## src/rtl/load_store_unit_pkg.sv

```systemverilog
// -----------------------------------------------------------------------------
// load_store_unit_pkg
//
// Shared ISA-side types for the hart load/store path:
//   - XLEN                 : data/address width (RV32I)
//   - write_width_t        : byte/halfword/word write width toward memory
//   - mem_control_t        : registered control bundle driven toward memory
//   - lsu_funct3_t         : RV32I load/store funct3 encodings
//   - lsu_state_t          : load_store_unit sequencer states
//   - load_extend()        : sign/zero extension of a load result
//   - store_width()        : funct3 -> write width for stores
//   - lsu_funct3_legal()   : funct3 legality for loads and stores
//   - lsu_misaligned()     : natural-alignment test for an access
//
// Build option:
//   LSU_MISALIGN_TRAP_EN   : when defined, misaligned halfword/word accesses
//                            are treated as illegal requests (fault, no
//                            memory access). When undefined they go to memory
//                            as-is and memory handles them byte-wise.
// -----------------------------------------------------------------------------
package load_store_unit_pkg;

  localparam int XLEN = 32;

  typedef enum logic [1:0] {
    write_byte     = 2'd0,
    write_halfword = 2'd1,
    write_word     = 2'd2
  } write_width_t;

  typedef struct packed {
    logic [XLEN-1:0] addr;
    logic            wenable;
    logic [XLEN-1:0] wdata;
    write_width_t    wwidth;
  } mem_control_t;

  // Loads use all five codes; stores use only the first three (SB/SH/SW).
  typedef enum logic [2:0] {
    F3_BYTE   = 3'b000,
    F3_HALF   = 3'b001,
    F3_WORD   = 3'b010,
    F3_BYTE_U = 3'b100,
    F3_HALF_U = 3'b101
  } lsu_funct3_t;

  typedef enum logic [1:0] {
    LSU_IDLE  = 2'd0,
    LSU_STORE = 2'd1,
    LSU_LOAD  = 2'd2,
    LSU_RESP  = 2'd3
  } lsu_state_t;

`ifdef LSU_MISALIGN_TRAP_EN
  localparam bit LSU_MISALIGN_TRAP = 1'b1;
`else
  localparam bit LSU_MISALIGN_TRAP = 1'b0;
`endif

  // Extend the low bytes of a memory word according to the load funct3.
  // Unknown codes pass the word through; they never reach here because
  // illegal loads are diverted before any memory access.
  function automatic logic [XLEN-1:0] load_extend(input logic [2:0]      funct3,
                                                  input logic [XLEN-1:0] word);
    logic [XLEN-1:0] ext;
    ext = word;
    case (funct3)
      F3_BYTE:   ext = {{(XLEN-8){word[7]}}, word[7:0]};
      F3_BYTE_U: ext = {{(XLEN-8){1'b0}}, word[7:0]};
      F3_HALF:   ext = {{(XLEN-16){word[15]}}, word[15:0]};
      F3_HALF_U: ext = {{(XLEN-16){1'b0}}, word[15:0]};
      F3_WORD:   ext = word;
      default:   ext = word;
    endcase
    return ext;
  endfunction

  function automatic write_width_t store_width(input logic [2:0] funct3);
    write_width_t w;
    w = write_word;
    case (funct3)
      F3_BYTE: w = write_byte;
      F3_HALF: w = write_halfword;
      F3_WORD: w = write_word;
      default: w = write_word;
    endcase
    return w;
  endfunction

  function automatic logic lsu_funct3_legal(input logic       is_store,
                                            input logic [2:0] funct3);
    logic ok;
    ok = 1'b0;
    if (is_store) begin
      ok = (funct3 == F3_BYTE) || (funct3 == F3_HALF) || (funct3 == F3_WORD);
    end else begin
      ok = (funct3 == F3_BYTE)   || (funct3 == F3_HALF) || (funct3 == F3_WORD) ||
           (funct3 == F3_BYTE_U) || (funct3 == F3_HALF_U);
    end
    return ok;
  endfunction

  // funct3[1:0] encodes the access size for every legal code:
  // 00 byte, 01 halfword, 10 word.
  function automatic logic lsu_misaligned(input logic [2:0] funct3,
                                          input logic [1:0] addr_lo);
    logic mis;
    mis = 1'b0;
    case (funct3[1:0])
      2'b01:   mis = addr_lo[0];
      2'b10:   mis = (addr_lo != 2'b00);
      default: mis = 1'b0;
    endcase
    return mis;
  endfunction

endpackage

```

## src/rtl/load_store_unit_load_format.sv

```systemverilog
// -----------------------------------------------------------------------------
// lsu_load_format
//
// Combinational load-data extender, sitting on the mem_rdata sample path of
// load_store_unit. Kept as its own module so it can be exercised standalone.
//
// Ports:
//   funct3  in   3     load funct3 (LB/LH/LW/LBU/LHU)
//   word    in   XLEN  raw memory read data, byte at addr in [7:0]
//   rdata   out  XLEN  sign- or zero-extended result
// -----------------------------------------------------------------------------
module lsu_load_format
  import load_store_unit_pkg::*;
(
  input  logic [2:0]      funct3,
  input  logic [XLEN-1:0] word,
  output logic [XLEN-1:0] rdata
);

  always_comb begin
    rdata = load_extend(funct3, word);
  end

endmodule

```

## src/rtl/load_store_unit.sv

```systemverilog
// -----------------------------------------------------------------------------
// load_store_unit
//
// Hart-side sequencer between execute and memory. Takes one RV32I load or
// store per transaction, drives a registered mem_control_t toward memory,
// waits out the memory read latency, extends load data and returns a single
// response. Illegal requests return immediately with resp_fault=1 and never
// touch memory.
//
// Parameters:
//   READ_LATENCY  cycles from a stable mem_ctrl.addr until mem_rdata is valid
//                 (0 = combinational, legal range 0-7)
//
// Build option:
//   LSU_MISALIGN_TRAP_EN  misaligned halfword/word requests take the fault path
//
// Ports:
//   clock, reset       system clock, synchronous active-high reset
//   req_valid/ready    request handshake (ready only in IDLE)
//   req_store          1 = store, 0 = load
//   req_funct3         RV32I funct3
//   req_addr           byte address, passed through unchanged
//   req_wdata          store data, right-aligned
//   resp_valid/ready   response handshake
//   resp_rdata         extended load data; 0 for stores and faults
//   resp_fault         request was illegal
//   mem_ctrl           registered addr/wenable/wdata/wwidth toward memory
//   mem_rdata          memory read data
//   state_dbg          current sequencer state (lsu_state_t encoding)
//
// Handshake: a transfer happens on a clock edge where valid && ready. A
// request is accepted in IDLE at the first edge with req_valid=1; req_valid
// seen in any other state is ignored (nothing is queued). Once resp_valid is
// raised, resp_valid, resp_rdata and resp_fault stay put until the edge where
// resp_ready=1; resp_valid does not depend on resp_ready.
// -----------------------------------------------------------------------------
module load_store_unit
  import load_store_unit_pkg::*;
#(
  parameter int READ_LATENCY = 1
)
(
  input  logic             clock,
  input  logic             reset,
  input  logic             req_valid,
  output logic             req_ready,
  input  logic             req_store,
  input  logic [2:0]       req_funct3,
  input  logic [XLEN-1:0]  req_addr,
  input  logic [XLEN-1:0]  req_wdata,
  output logic             resp_valid,
  input  logic             resp_ready,
  output logic [XLEN-1:0]  resp_rdata,
  output logic             resp_fault,
  output mem_control_t     mem_ctrl,
  input  logic [XLEN-1:0]  mem_rdata,
  output logic [1:0]       state_dbg
);

  // Countdown start value: LOAD lasts READ_LATENCY+1 cycles, the last one
  // being the cycle in which the counter reads zero.
  localparam logic [2:0] LOAD_CNT_INIT = 3'(READ_LATENCY);

  lsu_state_t      state;
  lsu_state_t      state_next;
  logic [2:0]      load_cnt;
  logic [2:0]      funct3_q;
  logic            req_legal;
  logic            accept;
  logic            load_done;
  logic [XLEN-1:0] load_fmt_data;

  // Legality is judged on the live request so the IDLE decision and the
  // fault flag agree on the accepting edge.
  always_comb begin
    req_legal = lsu_funct3_legal(req_store, req_funct3) &&
                !(LSU_MISALIGN_TRAP && lsu_misaligned(req_funct3, req_addr[1:0]));
  end

  assign accept    = (state == LSU_IDLE) && req_valid;
  assign load_done = (state == LSU_LOAD) && (load_cnt == 3'd0);
  assign state_dbg = state;

  // ---------------------------------------------------------------------------
  // FSM: state register
  // ---------------------------------------------------------------------------
  always_ff @(posedge clock) begin
    if (reset) begin
      state <= LSU_IDLE;
    end else begin
      state <= state_next;
    end
  end

  // ---------------------------------------------------------------------------
  // FSM: next state and handshake outputs
  // ---------------------------------------------------------------------------
  always_comb begin
    state_next = state;
    req_ready  = 1'b0;
    resp_valid = 1'b0;
    case (state)
      LSU_IDLE: begin
        req_ready = 1'b1;
        if (req_valid) begin
          if (!req_legal) begin
            state_next = LSU_RESP;
          end else if (req_store) begin
            state_next = LSU_STORE;
          end else begin
            state_next = LSU_LOAD;
          end
        end
      end
      LSU_STORE: begin
        state_next = LSU_RESP;
      end
      LSU_LOAD: begin
        if (load_cnt == 3'd0) begin
          state_next = LSU_RESP;
        end
      end
      LSU_RESP: begin
        resp_valid = 1'b1;
        if (resp_ready) begin
          state_next = LSU_IDLE;
        end
      end
      default: begin
        state_next = LSU_IDLE;
      end
    endcase
  end

  // ---------------------------------------------------------------------------
  // Load data extension on the sample path
  // ---------------------------------------------------------------------------
  lsu_load_format u_load_format (
    .funct3 (funct3_q),
    .word   (mem_rdata),
    .rdata  (load_fmt_data)
  );

  // ---------------------------------------------------------------------------
  // Datapath: memory control, load counter and response registers.
  // wenable defaults low every cycle, so it is high for exactly the one STORE
  // cycle following acceptance. addr/wdata/wwidth only change on acceptance of
  // a legal request and otherwise hold their last values.
  // ---------------------------------------------------------------------------
  always_ff @(posedge clock) begin
    if (reset) begin
      mem_ctrl.addr    <= '0;
      mem_ctrl.wenable <= 1'b0;
      mem_ctrl.wdata   <= '0;
      mem_ctrl.wwidth  <= write_word;
      load_cnt         <= 3'd0;
      funct3_q         <= 3'd0;
      resp_rdata       <= '0;
      resp_fault       <= 1'b0;
    end else begin
      mem_ctrl.wenable <= 1'b0;

      if (accept) begin
        funct3_q   <= req_funct3;
        resp_rdata <= '0;
        resp_fault <= !req_legal;
        if (req_legal) begin
          mem_ctrl.addr <= req_addr;
          load_cnt      <= LOAD_CNT_INIT;
          if (req_store) begin
            mem_ctrl.wenable <= 1'b1;
            mem_ctrl.wdata   <= req_wdata;
            mem_ctrl.wwidth  <= store_width(req_funct3);
          end
        end
      end

      if (state == LSU_LOAD) begin
        if (load_done) begin
          resp_rdata <= load_fmt_data;
        end else begin
          load_cnt <= load_cnt - 3'd1;
        end
      end
    end
  end

endmodule

```

## config.mk

```make
export PLATFORM = ihp-sg13g2
export DESIGN_NAME = load_store_unit
export DESIGN_NICKNAME = d
export VERILOG_FILES = /design/src/rtl/load_store_unit_pkg.sv /design/src/rtl/load_store_unit_load_format.sv /design/src/rtl/load_store_unit.sv
export SDC_FILE = /design/constraint.sdc
export NUM_CORES = 1
export LEC_CHECK = 0
export BUFFER_PORTS_ARGS = -buffer_cell sg13g2_buf_2
export CAP_MARGIN = 20
export CORE_MARGIN = 24
export CORE_UTILIZATION = 54
export CTS_CLUSTER_DIAMETER = 30
export CTS_CLUSTER_SIZE = 7
export DETAILED_ROUTE_END_ITERATION = 10
export GPL_TIMING_DRIVEN = 0
export PLACE_DENSITY_LB_ADDON = 0.1
export SYNTH_ARGS = -nofsm -noshare
export SYNTH_HDL_FRONTEND = slang
export SYNTH_SLANG_ARGS = --single-unit
```

## constraint.sdc

```tcl
create_clock -name clock -period 2.19 [get_ports clock]
set_clock_uncertainty 0.05 [all_clocks]
set_input_delay 0.3285 -clock clock [delete_from_list [all_inputs] [get_ports clock]]
set_output_delay 0.3285 -clock clock [all_outputs]
set_load 0.01 [all_outputs]
```

==> impl_results.md <==
- Overflow after GRT: 0
- Clk sink count: around 110
- Storage cell area: approximately 5300 um2
- IO Port Bufs: ~210
- Via density: 5.15
- CP Buf/Inv Count: 6
- H-tree levels: 4
- Synth Register Bits: 108
- Worst r2r path cells: 8
- Largest incremental delay on the critical path: between 0.15 and 0.2 ns
- Die area: slightly above 30000 um2
- DR WL/cell: between 20 and 30 um
- Worst reg2reg startpoint: funct3_q[1]
- CTS Hold Bufs: 0
- Postcts setup bufs: 0
- Initial antenna violation count: 0
- Placed Cells: between 800 and 900
- Crit path cell chain: buf_1, buf_1, buf_2, buf_1, buf_1, buf_1, nand2_1, a221oi_1
- Setup_tns: 0 ns
- Failing checks: max-fanout violations
- Mapped Area: about 8800 um2
- DRT iter0 DRCs: slightly below 300
- TritonCTS clock tree: built
- Hpwl dp: around 19 mm
- Pwr Density: 354 nW/um2
- Post-Route WL: between 20 and 25 mm
- Compound-Gate Fraction of Synth Area: 14.5%
- Fillers: between 700 and 800
- Vias in the first global route: around 4700
- GRT Util Overall: 9.95%
- Synth unique cells: 30
- Final Cycle Share: between 60 and 70%
- Layout Cells excl Fill: 878
- Fmax: about 700 MHz
- Clock Latency Late Sink: ~0.34 ns
- Crit path top cell by count: buf_1
- Final ANT Viol Nets: 0
- Die height: 176 um
- Xor-xnor portion of the synthesized cell area: 0%
- Commonest non-fill, non-tap cells in the layout: buf_2 (218), nand2_1 (178), dfrbpq_1 (108), tiehi (108), a21oi_1 (90)
- FF-to-FF End: resp_rdata[28]
- Clock root cell: buf_4
- Initial DRT Pass Iterations: 4
- Metal4 routed WL: 403 um
- Simple-gate portion of the synthesized area: 19.9%
- Nets@finish: between 900 and 1000
- Slew HR: 81.2%
- Synth Area per Inst: 17.3 um2
- HP Class: input pin to flip-flop
- Antenna Cells: 0
- RSZ-0062 raised after global routing: false
- Post-synth top flop: dfrbpq_1
- Final slew viol count: 0
- Multi-input gate area: ~3000 um2
- Peak VDD IR: about 8.3 mV
- Clock buffer count from CTS: 17
- Wire length on Metal3: about 9.3 mm
- Resized cells post-CTS: 0
- Vias: 4526
- Initial Utilization: between 50% and 60%
- Crit path capture type: flip-flop
- Count of final hold-check violations: 0
- Setup CP Type: flip-flop to flip-flop
- Register area share after synthesis: between 60% and 70%
- Hold Path Depth: 3
- Worst slew pin tran: about 0.47 ns
- Final GP Congestion: around 0.56
- Worst Setup Start Kind: flip-flop
- Synth warnings: 1
- Die W: around 180 um
- Synth area leaders: dfrbpq_1 (60%), nand2_1 (15%), a21oi_1 (9.3%)
- Largest fanout on the critical path: 8
- Max Cap Viol: 0
- Tapcells: 0
- Outcome: finished, violations left
- First-pass GRT wire length: approximately 34 mm
- Synth area leader: dfrbpq_1
- Levels on crit path: 8
- Commonest non-fill, non-tap cell in the layout: buf_2
- CORE AREA: approximately 16000 um2
- Yosys top cell area share: about 60%
- Number of max-fanout violations in the final report: 1
- Worst reg-to-reg setup slack: between 0.7 and 0.8 ns
- Row count: 33
- Area grow syn2layout: 37.8%
- Setup Viol. Count Final: 0
- Slowest CP cell: buf_1
- Top sig layer: Metal4
- Remaining routing DRC violations: 0
- DRT Metal2 WL: about 13 mm
- WP data arrival: about 1.6 ns
- WP data required: 2.33 ns
- Pleak: a little over 300 nW
- Largest family of logic cells by synthesized area: simple AND/OR/NAND/NOR gates
- Max Root-Sink Buffers: 2
- CP top delay family: buffers and inverters
- Mux cell area share after synthesis: 0.206%
- Share of cells above drive strength 1: between 20% and 30%
- Hold Crit Start: req_addr[16]
- Worst-path clk slew: approximately 0.04 ns
- Period minus WS final: ~1.5 ns
- Synthesized instance count: around 500
- Largest net degree at the start of global routing: 17
- I/O pin total: ~210
- Worst Hold Path EP: mem_ctrl[51]
cell usage after synthesis (2+ instances only):
| library cell | number |
|---|---|
| buf_1 | 22 |
| nor2_1 | 7 |
| nand2_1 | 178 |
| nor3_1 | 6 |
| a21oi_1 | 90 |
| inv_1 | 4 |
| a21o_1 | 8 |
| nand4_1 | 2 |
| or4_1 | 2 |
| a221oi_1 | 16 |
| or2_1 | 2 |
| nor4_1 | 2 |
| buf_2 | 12 |
| and4_1 | 2 |
| buf_4 | 4 |
| o21ai_1 | 12 |
| nand3_1 | 16 |
| buf_8 | 4 |
| dfrbpq_1 | 108 |
kinds of logic after synthesis:
| logic type | after synthesis |
|---|---|
| AND/OR/NAND/NOR | 224 |
| AO/OA/AOI/OAI | 127 |
| flip-flops | 108 |
| buffers and inverters | 47 |
| multiplexers | 1 |
| other | 1 |
final cells by class:
type | instances | area share, %
Clock inverter | 4 | 0.180
Tie cell | 108 | 6.47
Sequential cell | 108 | 43.7
Inverter | 5 | 0.240
Buffer | 42 | 3.48
Timing Repair Buffer | 242 | 17.6
Clock buffer | 17 | 3.24
Multi-Input combinational cell | 352 | 25.1
routing by layer:
| layer | track usage [%] | vias to the layer above |
|---|---|---|
| Metal5 | 0 | - |
| Metal2 | 26.9 | 2018 |
| Metal1 | - | 2435 |
| Metal3 | 14.4 | 73 |
| Metal4 | 0 | 0 |
worst min-delay path, stage by stage:
cell and delay [ns]:
buf_2 0.06, nand2_1 0.03, a21oi_1 0.05
registers in the layout, indices dropped and copies added, names as in the netlist:
signal      count
resp_rdata     32
state_dbg       2
load_cnt        3
mem_ctrl       67
resp_fault      1
funct3_q        3
how the worst max path moves through the flow:
| stage | from | endpoint |
|---|---|---|
| after floorplan | req_funct3[1] | mem_ctrl[1] |
| after global placement | req_funct3[1] | mem_ctrl[41] |
| after detailed placement | reset | mem_ctrl[43] |
| after CTS | funct3_q[1] | resp_rdata[28] |
| after global routing | funct3_q[1] | resp_rdata[24] |
| final | funct3_q[1] | resp_rdata[28] |
report_power, final:
part / internal (mW) / switching, mW / total, mW
sequential: 2.79 / 0.0330 / 2.83
clock: 0.557 / 0.464 / 1.02
combinational: 0.187 / 0.248 / 0.435
total: 3.54 / 0.745 / 4.28
through the flow:
stage / setup slack [ns] / hold slack [ns] / power (mW) / utilization (%) / area (um2)
after global routing: 0.596 / 0.0701 / 4.43 / 76.3 / 12100
after floorplan: 1.05 / 0.238 / 3.06 / - / 9570
after detailed placement: 0.601 / 0.237 / 3.29 / 73.7 / 11700
after CTS: 0.738 / 0.0944 / 4.30 / 76.3 / 12100
after global placement: 0.888 / 0.235 / 3.25 / 72.1 / 11400
final: 0.729 / 0.108 / 4.28 / 76.3 / 12100
Power figures use the tool's default switching activity.
